[config.mk]
export PLATFORM = asap7
export DESIGN_NAME = hazard_scoreboard
export DESIGN_NICKNAME = d
export VERILOG_FILES = /design/src/rtl/hazard_pkg.sv /design/src/rtl/reg_scoreboard.sv /design/src/rtl/hazard_scoreboard.sv
export SDC_FILE = /design/constraint.sdc
export NUM_CORES = 1
export LEC_CHECK = 0
export BUFFER_PORTS_ARGS = -buffer_cell BUFx4_ASAP7_75t_R
export CORE_UTILIZATION = 45
export CORNER = BC
export DETAILED_ROUTE_END_ITERATION = 12
export MAX_ROUTING_LAYER = M5
export PLACE_DENSITY = 0.83
export SLEW_MARGIN = 20
export SYNTH_ARGS = -nofsm -noshare
export SYNTH_HDL_FRONTEND = slang
export SYNTH_SLANG_ARGS = --single-unit
[constraint.sdc]
# times in ps, capacitances in fF
create_clock -name clk -period 235 [get_ports clk]
set_clock_uncertainty 15 [all_clocks]
set_input_delay 0 -clock clk [delete_from_list [all_inputs] [get_ports clk]]
set_output_delay 0 -clock clk [all_outputs]
set_load 1 [all_outputs]
[src/rtl/hazard_pkg.sv]
// Shared encodings for the hazard unit: forwarding selects and the load result source.
package hazard_pkg;

    typedef enum logic [1:0] {
        FWD_REG = 2'b00,
        FWD_WB  = 2'b01,
        FWD_MEM = 2'b10
    } fwd_sel_e;

    localparam logic [1:0] RESULT_SRC_LOAD = 2'b01;

endpackage

[src/rtl/reg_scoreboard.sv]
// Per-register busy bits and outstanding-count tracking for long-latency (MDU) writes.
module reg_scoreboard
    import hazard_pkg::*;
#(
    parameter int unsigned AW              = 5,
    parameter int unsigned MAX_OUTSTANDING = 2
) (
    input  logic             clk,
    input  logic             rst,
    input  logic             i_issue,
    input  logic             i_mem_stall,
    input  logic [AW-1:0]    i_issue_rd,
    input  logic             i_done,
    input  logic [AW-1:0]    i_done_rd,
    output logic [2**AW-1:0] o_busy,
    output logic             o_full
);

    localparam int unsigned CNT_W = $clog2(MAX_OUTSTANDING + 1);

    logic [2**AW-1:0] r_busy;
    logic [CNT_W-1:0] r_count;
    logic             w_accept;
    logic             w_done;
    logic             w_full;

    assign w_accept = i_issue && !i_mem_stall && (i_issue_rd != '0);
    // A completion with nothing outstanding is dropped so the count cannot wrap.
    assign w_done   = i_done && (r_count != '0);
    assign w_full   = (r_count == CNT_W'(MAX_OUTSTANDING));

    always_ff @(posedge clk) begin
        if (rst) begin
            r_busy  <= '0;
            r_count <= '0;
        end else begin
            if (w_done)
                r_busy[i_done_rd] <= 1'b0;
            if (w_accept)
                r_busy[i_issue_rd] <= 1'b1;
            if (w_accept && !w_done && !w_full)
                r_count <= r_count + 1'b1;
            else if (w_done && !w_accept)
                r_count <= r_count - 1'b1;
        end
    end

    a_done_without_outstanding: assert property (
        @(posedge clk) disable iff (rst) !(i_done && r_count == '0)
    );

    assign o_busy = r_busy;
    assign o_full = w_full;

endmodule

[src/rtl/hazard_scoreboard.sv]
// Hazard control: forwarding, scoreboard/load-use stalls, branch flush and memory freeze.
// Optional stall-cycle perf counter enabled by defining HAZARD_PERF_CNT_EN.
module hazard_scoreboard
    import hazard_pkg::*;
#(
    parameter int unsigned REG_FILE_ADDRESS_WIDTH = 5,
    parameter int unsigned MAX_OUTSTANDING        = 2,
    parameter int unsigned LOAD_BUBBLES           = 1,
    parameter int unsigned PERF_CNT_WIDTH         = 32
) (
    input  logic                              clk,
    input  logic                              rst,
    input  logic [REG_FILE_ADDRESS_WIDTH-1:0] Rs1D,
    input  logic [REG_FILE_ADDRESS_WIDTH-1:0] Rs2D,
    input  logic [REG_FILE_ADDRESS_WIDTH-1:0] RdD,
    input  logic                              RegWriteD,
    input  logic                              LongOpD,
    input  logic [REG_FILE_ADDRESS_WIDTH-1:0] Rs1E,
    input  logic [REG_FILE_ADDRESS_WIDTH-1:0] Rs2E,
    input  logic [REG_FILE_ADDRESS_WIDTH-1:0] RdE,
    input  logic [1:0]                        ResultSrcE,
    input  logic                              PCSrcE,
    input  logic                              LongIssueE,
    input  logic [REG_FILE_ADDRESS_WIDTH-1:0] RdM,
    input  logic [REG_FILE_ADDRESS_WIDTH-1:0] RdW,
    input  logic                              RegWriteM,
    input  logic                              RegWriteW,
    input  logic                              LongDoneW,
    input  logic [REG_FILE_ADDRESS_WIDTH-1:0] LongRdW,
    input  logic                              MemStallM,
    output logic [1:0]                        ForwardAE,
    output logic [1:0]                        ForwardBE,
    output logic                              StallFetch,
    output logic                              StallDecode,
    output logic                              StallExecute,
    output logic                              StallMemory,
    output logic                              FlushDecode,
    output logic                              FlushExecute,
    output logic                              FlushWriteback,
    output logic                              ScoreboardFull,
    output logic [PERF_CNT_WIDTH-1:0]         StallCycleCount
);

    localparam int unsigned AW    = REG_FILE_ADDRESS_WIDTH;
    localparam int unsigned BUB_W = 3;

    logic [2**AW-1:0] w_busy;
    logic             w_full;
    logic             w_sbD;
    logic             w_luD;
    logic             w_stallD;
    logic [BUB_W-1:0] r_bubbles;

    reg_scoreboard #(
        .AW              (AW),
        .MAX_OUTSTANDING (MAX_OUTSTANDING)
    ) u_reg_scoreboard (
        .clk         (clk),
        .rst         (rst),
        .i_issue     (LongIssueE),
        .i_mem_stall (MemStallM),
        .i_issue_rd  (RdE),
        .i_done      (LongDoneW),
        .i_done_rd   (LongRdW),
        .o_busy      (w_busy),
        .o_full      (w_full)
    );

    assign ScoreboardFull = w_full;

    always_comb begin
        ForwardAE = FWD_REG;
        ForwardBE = FWD_REG;
        if (Rs1E != '0 && RegWriteM && RdM == Rs1E)      ForwardAE = FWD_MEM;
        else if (Rs1E != '0 && RegWriteW && RdW == Rs1E) ForwardAE = FWD_WB;
        if (Rs2E != '0 && RegWriteM && RdM == Rs2E)      ForwardBE = FWD_MEM;
        else if (Rs2E != '0 && RegWriteW && RdW == Rs2E) ForwardBE = FWD_WB;
    end

    assign w_sbD = (Rs1D != '0 && w_busy[Rs1D]) ||
                   (Rs2D != '0 && w_busy[Rs2D]) ||
                   (RegWriteD && w_busy[RdD])   ||
                   (LongOpD && w_full);
    assign w_luD = (ResultSrcE == RESULT_SRC_LOAD) && (RdE != '0) &&
                   ((RdE == Rs1D) || (RdE == Rs2D));
    assign w_stallD = w_sbD || w_luD || (r_bubbles != '0);

    // The first bubble comes from luD itself; the counter covers the remaining ones.
    always_ff @(posedge clk) begin
        if (rst)
            r_bubbles <= '0;
        else if (!MemStallM) begin
            if (PCSrcE)
                r_bubbles <= '0;
            else if (r_bubbles != '0)
                r_bubbles <= r_bubbles - 1'b1;
            else if (w_luD)
                r_bubbles <= BUB_W'(LOAD_BUBBLES - 1);
        end
    end

    always_comb begin
        StallFetch     = 1'b0;
        StallDecode    = 1'b0;
        StallExecute   = 1'b0;
        StallMemory    = 1'b0;
        FlushDecode    = 1'b0;
        FlushExecute   = 1'b0;
        FlushWriteback = 1'b0;
        if (rst) begin
            StallFetch = 1'b0;
        end else if (MemStallM) begin
            StallFetch     = 1'b1;
            StallDecode    = 1'b1;
            StallExecute   = 1'b1;
            StallMemory    = 1'b1;
            FlushWriteback = 1'b1;
        end else if (PCSrcE) begin
            FlushDecode  = 1'b1;
            FlushExecute = 1'b1;
        end else if (w_stallD) begin
            StallFetch   = 1'b1;
            StallDecode  = 1'b1;
            FlushExecute = 1'b1;
        end
    end

`ifdef HAZARD_PERF_CNT_EN
    logic [PERF_CNT_WIDTH-1:0] r_stall_cycles;

    always_ff @(posedge clk) begin
        if (rst)
            r_stall_cycles <= '0;
        else if (StallFetch && r_stall_cycles != '1)
            r_stall_cycles <= r_stall_cycles + 1'b1;
    end

    assign StallCycleCount = r_stall_cycles;
`else
    assign StallCycleCount = '0;
`endif

endmodule

Word-level counts from Yosys, hierarchy flattened
Cells that the tools add are included.
- bits in registers: 37
- output and inout port bits: 44
- reduce and logical (&&, ||, !) cells: 42
- add/sub/neg operators: 3
- bitwise logic cells: 4
- order comparisons: 7
- multiplexer cells: 34
- eq/ne operators: 8
- operator list (cell ; count):
    $mux 32 ; 3
    $and 32x32->32 ; 1
    $not 32->32 ; 1
    $or 32x32->32 ; 1
    $eq 5x5->1 ; 6
    $lt 5x6->1 const B ; 5
    $reduce_bool 5->1 ; 5
    $logic_and 1x1->1 ; 22
    $mux 1 ; 19
    $bmux 1 s5 ; 3
    $demux 1 s5 ; 2
    $ge 5x1->1 const B ; 2
    $mux 3 ; 3
    $mux 2 ; 4
    $logic_or 1x1->1 ; 6
    $reduce_bool 3->1 ; 2
    $logic_not 1->1 ; 4
    $reduce_bool 2->1 ; 2
    $sub 3x1->3 const B ; 1
    $add 2x1->2 const B ; 1
    $eq 2x1->1 const B ; 1
    $eq 2x2->1 const B ; 1
    $reduce_and 2->1 ; 1
    $sub 2x1->2 const B ; 1
    $not 1->1 ; 1

Depth between registers and ports, before layout
Gate-level depths: netlist of run 1.
- depth after elaboration: 12
- depth in mapped cells: 10

Hierarchy
A second synthesis of run 1 with hierarchy kept.
- cells, all modules: 494
- area total of the unflattened synthesis: 53.888 um2
- by module, submodules not included (module ; times used ; area each (um2) ; cells an instance):
    hazard_scoreboard ; 1 ; 29.933 ; 300
    reg_scoreboard ; 1 ; 23.955 ; 194

Worst setup path before layout of run 1
No wires, ideal clock.
- path kind: register to output
- start point: register u_reg_scoreboard.r_busy[30] (netlist: u_reg_scoreboard.o_busy[30])
- end point: output port StallFetch
- buffers on the path: 1
- required time: 220.0 ps
- stages on the path, launching flop included: 9
- setup slack: 3.1 ps
- data arrival time: 216.9 ps
- cells stage by stage: DFFHQNx1 > NAND2x1 > OA211x2 > OA33x2 > OA211x2 > OR4x1 > OR4x1 > OA211x2 > BUFx2
- cells in the longest elaborated chain, start to end: 12
- RTL lines (item ; RTL line ; RTL):
    start: declaration ; reg_scoreboard.sv:21 ; logic [2**AW-1:0] r_busy;
    start signal: assignment ; reg_scoreboard.sv:34 ; r_busy <= '0;
    start signal: indexed assignment ; reg_scoreboard.sv:38 ; r_busy[i_done_rd] <= 1'b0;
    start signal: indexed assignment ; reg_scoreboard.sv:40 ; r_busy[i_issue_rd] <= 1'b1;
    $bmux 1 s5 (on tied branches) ; hazard_scoreboard.sv:80, hazard_scoreboard.sv:81 ;
    $mux 1 (on tied branches) ; hazard_scoreboard.sv:80, hazard_scoreboard.sv:81 ;
    $logic_and 1x1->1 (on tied branches) ; hazard_scoreboard.sv:80, hazard_scoreboard.sv:81 ;
    $logic_or 1x1->1 ; hazard_scoreboard.sv:80 ; assign w_sbD = (Rs1D != '0 && w_busy[Rs1D]) ||
    $logic_or 1x1->1 (*) ; hazard_scoreboard.sv:81 ; (Rs2D != '0 && w_busy[Rs2D]) ||
    $logic_or 1x1->1 (*) ; hazard_scoreboard.sv:82 ; (RegWriteD && w_busy[RdD]) ||
    $logic_or 1x1->1 (*) (2 in series) ; hazard_scoreboard.sv:86 ; assign w_stallD = w_sbD || w_luD || (r_bubbles != '0);
    $mux 1 (*) (4 in series) ; n/a ;
    end: declaration ; hazard_scoreboard.sv:33 ; output logic StallFetch,
Mark *: on every way between the ends. The rest lies on a longest branch, timed or not. The select of a mux whose other input is x is not followed.

Worst setup path after layout of run 1
- start point: register u_reg_scoreboard.r_busy[30] (netlist: u_reg_scoreboard.o_busy[30])
- end point: output port StallFetch
- cells in the longest elaborated chain, start to end: 12
- RTL lines (item ; RTL line ; RTL):
    $bmux 1 s5 (on tied branches) ; hazard_scoreboard.sv:80, hazard_scoreboard.sv:81 ;
    $mux 1 (on tied branches) ; hazard_scoreboard.sv:80, hazard_scoreboard.sv:81 ;
    $logic_and 1x1->1 (on tied branches) ; hazard_scoreboard.sv:80, hazard_scoreboard.sv:81 ;
    $logic_or 1x1->1 ; hazard_scoreboard.sv:80 ;
    $logic_or 1x1->1 (*) ; hazard_scoreboard.sv:81 ;
    $logic_or 1x1->1 (*) ; hazard_scoreboard.sv:82 ;
    $logic_or 1x1->1 (*) (2 in series) ; hazard_scoreboard.sv:86 ;
    $mux 1 (*) ; hazard_scoreboard.sv:121 ; end else if (w_stallD) begin
    $mux 1 (*) ; hazard_scoreboard.sv:118 ; end else if (PCSrcE) begin
    $mux 1 (*) ; hazard_scoreboard.sv:112 ; end else if (MemStallM) begin
    $mux 1 (*) ; hazard_scoreboard.sv:110 ; if (rst) begin
Marked as above.

==> run metrics, run 1 <==
total routed wire length on the M2 layer=between 400 and 500 µm; Layout Utilization=0.580; remaining global-route overflow=0; Cells after Synth=490; worst hold path class=in2reg; ratio of cells with drive above 1 in the final layout=0.450; family with the most delay on the worst path=compound AO/OA/AOI/OAI gates; final HPWL from detailed placement=1080 µm; post-synthesis share of cell area spent on full adders, half adders and majority gates=0; maximum clock path buffer count=2; period utilization=1.26; delay of the slowest cell on the worst path=48 ps; Syn-to-layout area delta=24.5%; top metal layer carrying routed signals=M5; die width=12.9 µm; M4 wire length=~180 µm; standard cell core area=114 µm²; Filler Cell Count=between 500 and 600; maximum fanout count along the critical path=4; Die Height=12.9 µm; xor/xnor share of the synthesized area=0.0908; Buf/Inv on CP=2; area taken by flip-flops and latches=10.8 µm²; dominant combinational cell family by area after synthesis=simple AND/OR/NAND/NOR gates; cell row count=39; final-report max-slew violation count=0; max-cap violations=0; Final Hold Vio Count=0; WL/cell=2.05 µm; clock edge transition at the registers on the reported setup and hold paths=18 ps; sort of element at the start of the critical path=register; final critical path time including I/O delays and setup=296 ps; violations in the final reports=setup timing; post-synthesis sequential element count=37; number of buffers created by CTS=5; DRC violation count after routing=0; via count of the first global-routing pass=4600; worst path setup slack after routing=-60.7 ps; Via-to-Cell Ratio=7.14; H-tree depth=2; violation count after the first detailed-route iteration=120; unrepaired setup endpoints after global routing=true; clock root cell=BUFx4_ASAP7_75t_R; areal power density over the cells=10100 mW/mm²; area of the multi-input gates=35.1 µm²; data required time of the critical path=220 ps; via count=4933; max-slew headroom at the worst pin=0.562; distinct cell type count after synthesis=29; critical-path cell list=BUFx3, NAND2x1, OA21x2, AO222x2, OR4x1, OA211x2, OR4x1, OA211x2, BUFx4f; startpoint-to-endpoint class of the critical path=reg2out; simple-gate share of the synthesized area=0.299; Routed Antenna Nets=0; final cell count without fillers=691; wire length on M3=704 µm; Post-Route WL=1410 µm; Worst VDD drop=roughly 0.0050 V; Static Leak=0.0468 µW; number of nets in the layout=about 670; post-placement cell count=636; number of sinks on the clock net=37; number of failing setup endpoints in the final timing report=3; I/O pin count=101; number of buffer cells added on primary ports=68; count of inserted antenna diode cells=0; type of element capturing the critical path=output pin; Max Clock Freq=3380 MHz; total track usage=0.133; Warnings, synthesis=1; Routability Congestion=~0.61; run status=complete, but fails checks; Mapped Area=53.0 µm²; Skew-Pair Late Insertion Delay=42 ps; slew at the pin closest to its max-slew limit=140 ps; Avg Synthesized Cell Area=between 0.1 and 0.15 µm²; effective utilization at floorplan=0.466; 1st-pass router iterations=4; TritonCTS clock tree=done; slowest stage cell on the critical path=DFFHQNx1_ASAP7_75t_R; pin count of the biggest net entering global routing=34; die outline area=165 µm²; CP arrival=281 ps; compound-gate portion of the synthesized area=0.272; fraction of the yosys area taken by sequential cells=0.204; global-route wire length before repair=~2200 µm
[area by class of cell]
type / count / share of cell area
multi-input cells: 338 / 0.531
repair buffers: 142 / 0.195
flip-flops and latches: 37 / 0.164
inverters: 56 / 0.0371
well taps: 78 / 0.0345
tie cells: 32 / 0.0212
clock buffers: 7 / 0.0161
clock inverters: 1 / 0.00110
[synth_stat cells]
master	n	share of area
AOI211x1_ASAP7_75t_R	4	0.013
NAND2x1_ASAP7_75t_R	50	0.083
BUFx3_ASAP7_75t_R	3	0.0050
AND4x1_ASAP7_75t_R	10	0.019
OR4x1_ASAP7_75t_R	14	0.027
OR5x1_ASAP7_75t_R	3	0.0066
OR2x2_ASAP7_75t_R	3	0.0050
AO222x2_ASAP7_75t_R	1	0.0033
AOI21x1_ASAP7_75t_R	8	0.018
BUFx6f_ASAP7_75t_R	2	0.0055
DFFHQNx1_ASAP7_75t_R	37	0.20
OAI21x1_ASAP7_75t_R	1	0.0022
AND3x1_ASAP7_75t_R	23	0.038
OA21x2_ASAP7_75t_R	31	0.060
XNOR2x2_ASAP7_75t_R	30	0.091
NOR2x1_ASAP7_75t_R	36	0.059
NAND3x1_ASAP7_75t_R	1	0.0030
OA33x2_ASAP7_75t_R	1	0.0028
AO21x1_ASAP7_75t_R	40	0.066
TIELOx1_ASAP7_75t_R	1	0.00083
BUFx12f_ASAP7_75t_R	1	0.0050
AO221x1_ASAP7_75t_R	2	0.0055
BUFx4f_ASAP7_75t_R	1	0.0022
AND2x2_ASAP7_75t_R	14	0.023
OA211x2_ASAP7_75t_R	46	0.10
AND5x1_ASAP7_75t_R	4	0.0088
INVx1_ASAP7_75t_R	56	0.046
OR3x1_ASAP7_75t_R	16	0.026
BUFx2_ASAP7_75t_R	51	0.070
[path summary, 6_finish.rpt]
kind              slack, ps                        start  depth (start not counted)                    endpoint
setup reg to reg         46  u_reg_scoreboard.r_count[0]                          6  u_reg_scoreboard.o_busy[8]
setup / recovery        -61  u_reg_scoreboard.o_busy[30]                          9                  StallFetch
hold / removal            1                       RdE[4]                          5  u_reg_scoreboard.o_busy[7]
hold reg to reg          27   u_reg_scoreboard.o_busy[0]                          1  u_reg_scoreboard.o_busy[0]
[sequential cells by signal, summed over array words and instances, names as in the netlist]
signal                    count
r_bubbles                     3
u_reg_scoreboard.o_busy      32
u_reg_scoreboard.r_count      2
[repair_timing]
item / in CTS / in global routing
endpoints found under the hold margin: 37 / 0
gates resized for setup: 4 / 0
endpoints found under the setup margin: 3 / 3
cloned: 0 / 0
setup buffers: 1 / 0
pin swaps: 5 / 1
hold buffers: 46 / 0
[report_power, final]
part,total (µW),switching (µW),leakage (µW),internal [µW]
logic,218,98.9,0.0397,119
registers,242,2.65,0.00610,239
clock network,209,88.9,0.000973,120
[cell usage in the layout, fill, tap and decap left out, types with 30 or more instances in the layout]
cell	n
AO21x1_ASAP7_75t_R	40
TIELOx1_ASAP7_75t_R	32
DFFHQNx1_ASAP7_75t_R	37
BUFx4_ASAP7_75t_R	70
OA21x2_ASAP7_75t_R	31
BUFx2_ASAP7_75t_R	46
XNOR2x2_ASAP7_75t_R	30
NAND2x1_ASAP7_75t_R	50
INVx1_ASAP7_75t_R	56
NOR2x1_ASAP7_75t_R	36
OA211x2_ASAP7_75t_R	46
[routing by layer]
| layer | vias to the layer above | track usage |
|---|---|---|
| M1 | 1869 | - |
| M2 | 2470 | 0.225 |
| M3 | 501 | 0.218 |
| M4 | 93 | 0.0157 |
| M5 | 0 | 0.0332 |
| M6 | 0 | - |
| M7 | - | - |
[metrics by stage]
stage | setup TNS (ps) | power, µW | setup WS, ps | hold slack [ps] | area [µm²]
floorplan | 0 | 405 | 3.07 | -9.40 | 54.3
global placement | -27.9 | 452 | -11.9 | 17.5 | 61.3
detailed placement | -32.8 | 453 | -13.6 | 17.4 | 61.3
CTS | -165 | 664 | -58.3 | 0.0803 | 66.0
global route | -188 | 681 | -65.5 | 1.35 | 66.0
finish | -174 | 669 | -60.7 | 1.08 | 66.0
[cell families after synthesis]
| group | after synthesis |
|---|---|
| AO/OA/AOI/OAI | 134 |
| XOR/XNOR | 30 |
| buffers and inverters | 114 |
| flip-flops | 37 |
| other | 1 |
| AND/OR/NAND/NOR | 174 |
[worst register-to-register path, delay by kind of cell (launching register included)]
| kind | cells | stage delay [ps] |
|---|---|---|
| compound gates | 2 | 27 |
| flops | 1 | 56 |
| buf+inv | 1 | 18 |
| simple gates | 3 | 72 |
(Power assumes the default switching activity.)
==> run 2, diff against run 1 <==
- CTS_BUF_LIST: unset -> BUFx8_ASAP7_75t_R BUFx16f_ASAP7_75t_R
==> run metrics, run 2 (synthesized netlist as in run 1, its figures left out) <==
slowest stage cell on the critical path=DFFHQNx1_ASAP7_75t_R (unchanged); delay of the slowest cell on the worst path=47 ps (was 48 ps); final-report max-slew violation count=0 (unchanged); worst hold path class=in2reg (unchanged); cell row count=39 (unchanged); Largest register FFs=32 (unchanged); remaining global-route overflow=0 (unchanged); Static Leak=0.0459 µW (was 0.0468 µW); count of inserted antenna diode cells=0 (unchanged); Worst VDD drop=0.00418 V (was 0.00496 V); tightest hold margin=-2.32 ps (was 1.08 ps); areal power density over the cells=10800 mW/mm² (was 10100 mW/mm²); number of nets in the layout=650 (was 669); total design power=704 µW (was 669 µW); Post-Route WL=1330 µm (was 1410 µm); DRC violation count after routing=0 (unchanged); final cell count without fillers=672 (was 691); via count of the first global-routing pass=4444 (was 4600); type of element capturing the critical path=output pin (unchanged); TritonCTS clock tree=done (unchanged); WL/cell=1.98 µm (was 2.05 µm); clock edge transition at the registers on the reported setup and hold paths=12 ps (was 18 ps); violation count after the first detailed-route iteration=100 (was 120); CP arrival=272 ps (was 281 ps); pin count of the biggest net entering global routing=39 (was 34); standard cell core area=114 µm² (unchanged); total track usage=0.126 (was 0.133); maximum clock path buffer count=2 (unchanged); family with the most delay on the worst path=compound AO/OA/AOI/OAI gates (unchanged); max-slew headroom at the worst pin=0.633 (was 0.562); Buf/Inv on CP=2 (unchanged); violations in the final reports=hold timing, setup timing (was setup timing); number of buffer cells added on primary ports=68 (unchanged); max-cap violations=0 (unchanged); Max Clock Freq=3480 MHz (was 3380 MHz); most numerous cell on the critical path=OA211x2_ASAP7_75t_R; final critical path time including I/O delays and setup=287 ps (was 296 ps); Layout Utilization=0.571 (was 0.580); sort of element at the start of the critical path=register (unchanged); final HPWL from detailed placement=1080 µm (unchanged); number of failing setup endpoints in the final timing report=3 (unchanged); Syn-to-layout area delta=22.5% (was 24.5%); maximum fanout count along the critical path=4 (unchanged); post-placement cell count=636 (unchanged); die outline area=165 µm² (unchanged); most frequent cells in the layout=BUFx4_ASAP7_75t_R, INVx1_ASAP7_75t_R, NAND2x1_ASAP7_75t_R (unchanged); via count=4791 (was 4933); Routability Congestion=0.613 (unchanged); Via-to-Cell Ratio=7.13 (was 7.14); worst path setup slack after routing=-52.3 ps (was -60.7 ps); data required time of the critical path=220 ps (about the same); unrepaired setup endpoints after global routing=true (unchanged); ratio of cells with drive above 1 in the final layout=0.433 (was 0.450); Routed Antenna Nets=0 (unchanged); die width=12.9 µm (unchanged); clock root cell=BUFx8_ASAP7_75t_R (was BUFx4_ASAP7_75t_R); I/O pin count=101 (unchanged); period utilization=1.22 (was 1.26); leading cell type in the layout, fill and taps excluded=BUFx4_ASAP7_75t_R (unchanged); critical-path cell list=BUFx3, NAND2x1, OA211x2, OA211x2, OR3x1, OA211x2, OR4x1, OA211x2, BUFx4f (was BUFx3, NAND2x1, OA21x2, AO222x2, OR4x1, OA211x2, OR4x1, OA211x2, BUFx4f); 1st-pass router iterations=4 (unchanged); Final Hold Vio Count=1 (was 0); Die Height=12.9 µm (unchanged); H-tree depth=2 (unchanged); number of sinks on the clock net=37 (unchanged); effective utilization at floorplan=0.466 (unchanged); number of buffers created by CTS=5 (unchanged); slew at the pin closest to its max-slew limit=117 ps (was 140 ps); Skew-Pair Late Insertion Delay=36 ps (was 42 ps); global-route wire length before repair=2090 µm (was 2200 µm); startpoint-to-endpoint class of the critical path=reg2out (unchanged); run status=complete, but fails checks (unchanged)
-- run 2: cell count changes in the layout (fill, tap and decap cells not counted) --
cell                 change
BUFx16f_ASAP7_75t_R      +1
BUFx2_ASAP7_75t_R       -19
BUFx24_ASAP7_75t_R       -1
BUFx4_ASAP7_75t_R        -5
BUFx4f_ASAP7_75t_R       -1
BUFx8_ASAP7_75t_R        +6
-- run 2: worst paths after layout --
kind | from | end | slack (ps) | cells past startpoint
min | rst | r_bubbles[0] | -2 | 3
max | u_reg_scoreboard.o_busy[30] | StallFetch | -52 | 9
max reg2reg | u_reg_scoreboard.r_count[0] | u_reg_scoreboard.o_busy[8] | 47 | 6
min reg2reg | u_reg_scoreboard.o_busy[0] | u_reg_scoreboard.o_busy[0] | 27 | 1
-- run 2: cell type report --
| type | instances | area, µm² |
|---|---|---|
| fill | 576 | 48.8 |
| multi-input combinational | 338 | 35.1 |
| timing repair buffer | 123 | 11.5 |
| sequential | 37 | 10.8 |
| inverter | 56 | 2.45 |
| tap | 78 | 2.27 |
| tie | 32 | 1.40 |
| clock buffer | 7 | 1.37 |
| clock inverter | 1 | 0.0729 |
-- run 2: tightest hold or removal path, delay by kind of cell --
kind                   cells  cell delay (ps)
buffers and inverters      2               40
AND/OR/NAND/NOR            1               17
-- run 2: through the flow --
stage | setup TNS [ps] | setup WS, ps | cell area (µm²)
after floorplan | 0 | 3.07 | 54.3
after global placement | -27.9 | -11.9 | 61.3
after detailed placement | -32.8 | -13.6 | 61.3
after CTS | -143 | -51.0 | 64.9
after global routing | -161 | -57.2 | 64.9
final | -147 | -52.3 | 64.9
-- run 2: metal layers --
| layer | up-vias | track usage | routed length, µm |
|---|---|---|---|
| M2 | 2463 | 0.214 | 442 |
| M6 | 0 | - | 0 |
| M4 | 81 | 0.0217 | 169 |
| M3 | 416 | 0.199 | 651 |
| M7 | - | - | 0 |
| M5 | 0 | 0.0344 | 70 |
| M1 | 1831 | - | - |
-- run 2: report_power, final --
group	leakage, µW	switching (µW)	internal [µW]
combinational	0.0385	96.6	116
clock	0.00129	91.6	156
sequential	0.00610	2.62	241
-- run 2: timing repair --
item / 4_1_cts / 5_1_grt
gates resized for setup: 4 / 0
endpoints found under the hold margin: 37 / 0
pin swaps: 5 / 0
hold buffers: 27 / 0
setup endpoints to repair: 3 / 3
setup buffers: 1 / 0
==> run 3, diff against run 2 <==
--- a/constraint.sdc
+++ b/constraint.sdc
@@ -5,2 +5,2 @@
 set_output_delay 0 -clock clk [all_outputs]
-set_load 1 [all_outputs]
+set_load 2 [all_outputs]
==> run metrics, run 3 (synthesized netlist as in run 1, its figures left out) <==
Post-Route WL=1310 µm (was 1330 µm); die outline area=165 µm² (unchanged); global-route wire length before repair=2050 µm (was 2090 µm); capture point of the worst reg-to-reg path=u_reg_scoreboard.o_busy[8] (unchanged); CP arrival=271 ps (was 272 ps); R2R cell count=6 (unchanged); die width=12.9 µm (unchanged); Critical Path Start=u_reg_scoreboard.o_busy[31] (was u_reg_scoreboard.o_busy[30]); pin count of the biggest net entering global routing=39 (unchanged); Syn-to-layout area delta=22.1% (was 22.5%); startpoint of the most critical hold path=rst (unchanged); max-cap violations=0 (unchanged); areal power density over the cells=9980 mW/mm² (was 10800 mW/mm²); type of element capturing the critical path=output pin (unchanged); maximum fanout count along the critical path=2 (was 4); most numerous cell on the critical path=OA211x2_ASAP7_75t_R (unchanged); Skew-Pair Late Insertion Delay=36 ps (about the same); tightest hold margin=-1.18 ps (was -2.32 ps); register-to-register setup slack=48 ps (was 47 ps); remaining global-route overflow=0 (unchanged); via count of the first global-routing pass=4526 (was 4444); most frequent cells in the layout=BUFx4_ASAP7_75t_R, INVx1_ASAP7_75t_R, NAND2x1_ASAP7_75t_R (unchanged); Hold Path Stages=3 (unchanged); unrepaired setup endpoints after global routing=true (unchanged); total track usage=0.123 (was 0.126); WL/cell=1.94 µm (was 1.98 µm); startpoint-to-endpoint class of the critical path=reg2out (unchanged); placement-stage worst setup slack=-11.9 ps (was -13.6 ps); via count=4659 (was 4791); effective utilization at floorplan=0.466 (unchanged); I/O pin count=101 (unchanged); Die Height=12.9 µm (unchanged); family with the most delay on the worst path=compound AO/OA/AOI/OAI gates (unchanged); Buf/Inv on CP=2 (unchanged); Max Clock Freq=3490 MHz (was 3480 MHz); final HPWL from detailed placement=1080 µm (about the same); data required time of the critical path=220 ps (about the same); count of inserted antenna diode cells=0 (unchanged); number of buffers created by CTS=5 (unchanged); maximum clock path buffer count=2 (unchanged); final critical path time including I/O delays and setup=286 ps (was 287 ps); Final Hold Vio Count=1 (unchanged); number of failing setup endpoints in the final timing report=3 (unchanged); TritonCTS clock tree=done (unchanged); sort of element at the start of the critical path=register (unchanged); slew at the pin closest to its max-slew limit=96.9 ps (was 117 ps); number of nets in the layout=651 (was 650); delay of the slowest cell on the worst path=39 ps (was 47 ps); 1st-pass router iterations=4 (unchanged); standard cell core area=114 µm² (unchanged); leading cell type in the layout, fill and taps excluded=BUFx4_ASAP7_75t_R (unchanged); worst hold path class=in2reg (unchanged); Worst R2R Start=u_reg_scoreboard.r_count[0] (unchanged); Via-to-Cell Ratio=6.92 (was 7.13); max-slew headroom at the worst pin=0.697 (was 0.633); number of buffer cells added on primary ports=68 (unchanged); final-report max-slew violation count=0 (unchanged); Worst VDD drop=0.00373 V (was 0.00418 V); ratio of cells with drive above 1 in the final layout=0.432 (was 0.433); H-tree depth=2 (unchanged); cell row count=39 (unchanged); violation count after the first detailed-route iteration=120 (was 100); hold worst-path end=r_bubbles[1] (was r_bubbles[0]); Largest register FFs=32 (unchanged); worst path setup slack after routing=-51.2 ps (was -52.3 ps); Static Leak=0.0459 µW (about the same); run status=complete, but fails checks (unchanged); period utilization=1.22 (about the same); Routability Congestion=0.614 (was 0.613); slowest stage cell on the critical path=DFFHQNx1_ASAP7_75t_R (unchanged); violations in the final reports=hold timing, setup timing (unchanged); clock root cell=BUFx8_ASAP7_75t_R (unchanged); number of sinks on the clock net=37 (unchanged); Routed Antenna Nets=0 (unchanged); clock edge transition at the registers on the reported setup and hold paths=12 ps (about the same); critical-path cell list=BUFx3, NAND2x1, OA211x2, OA33x2, OA211x2, OR4x1, OR4x1, OA211x2, BUFx6f (was BUFx3, NAND2x1, OA211x2, OA211x2, OR3x1, OA211x2, OR4x1, OA211x2, BUFx4f); DRC violation count after routing=0 (unchanged); setup tns final=-144 ps (was -147 ps)
-- run 3: cell count changes in the layout (fill, tap and decap cells not counted), sizes merged --
cell  before  now
BUF      130  129
INV       57   59
-- run 3: worst max path at each step --
stage,to,slack (ps),cells past startpoint
2_1_floorplan,StallFetch,0.5,8
3_3_place_gp,StallDecode,-10,8
3_5_place_dp,StallDecode,-12,8
4_1_cts,StallDecode,-50,9
5_1_grt,StallDecode,-57,9
6_report,StallDecode,-51,9
-- run 3: per-layer routing --
metal	share of wire	vias to the layer above	GRT usage	routed length, µm
M7	0	-	-	0
M6	0	0	-	0
M5	0.069	0	0.0379	90
M4	0.10	83	0.0169	133
M3	0.48	375	0.199	631
M2	0.35	2368	0.205	453
M1	-	1833	-	-
-- run 3: final cells by class --
class | count | area [µm²]
Clock inverter | 3 | 0.160
Inverter | 56 | 2.45
Fill cell | 571 | 49.0
Sequential cell | 37 | 10.8
Clock buffer | 5 | 0.875
Timing Repair Buffer | 124 | 11.7
Tie cell | 32 | 1.40
Tap cell | 78 | 2.27
Multi-Input combinational cell | 338 | 35.1
-- run 3: report_power, final --
part | switching [µW] | internal, µW
sequential | 2.60 | 241
combinational | 101 | 117
clock | 83.8 | 100
total | 187 | 458
-- run 3: what timing repair did --
item                       in CTS  in global routing
hold endpoints to repair       37                  0
resized for setup               6                  0
pin swaps                       4                  3
setup endpoints to repair       3                  3
setup buffers                   1                  1
hold buffers                   27                  0
-- run 3: metrics by stage --
| step | util | instance area [µm²] | std cells | hold slack (ps) | total power (µW) |
|---|---|---|---|---|---|
| after CTS | 0.568 | 64.6 | 672 | 1.45 | 643 |
| after global placement | 0.540 | 61.4 | 636 | 17.5 | 456 |
| after floorplan | - | 54.4 | 521 | -9.40 | 411 |
| after detailed placement | 0.540 | 61.4 | 636 | 17.7 | 458 |
| after global routing | 0.569 | 64.7 | 673 | 1.35 | 659 |
| final | 0.569 | 64.7 | 673 | -1.18 | 645 |
-- run 3: worst reg2reg max path, delay by kind of cell (launching register included) --
| family | cells | stage delay [ps] |
|---|---|---|
| buffers and inverters | 1 | 17 |
| DFF | 1 | 54 |
| and+or+nand+nor | 3 | 72 |
| AOI/OAI and AO/OA | 2 | 26 |
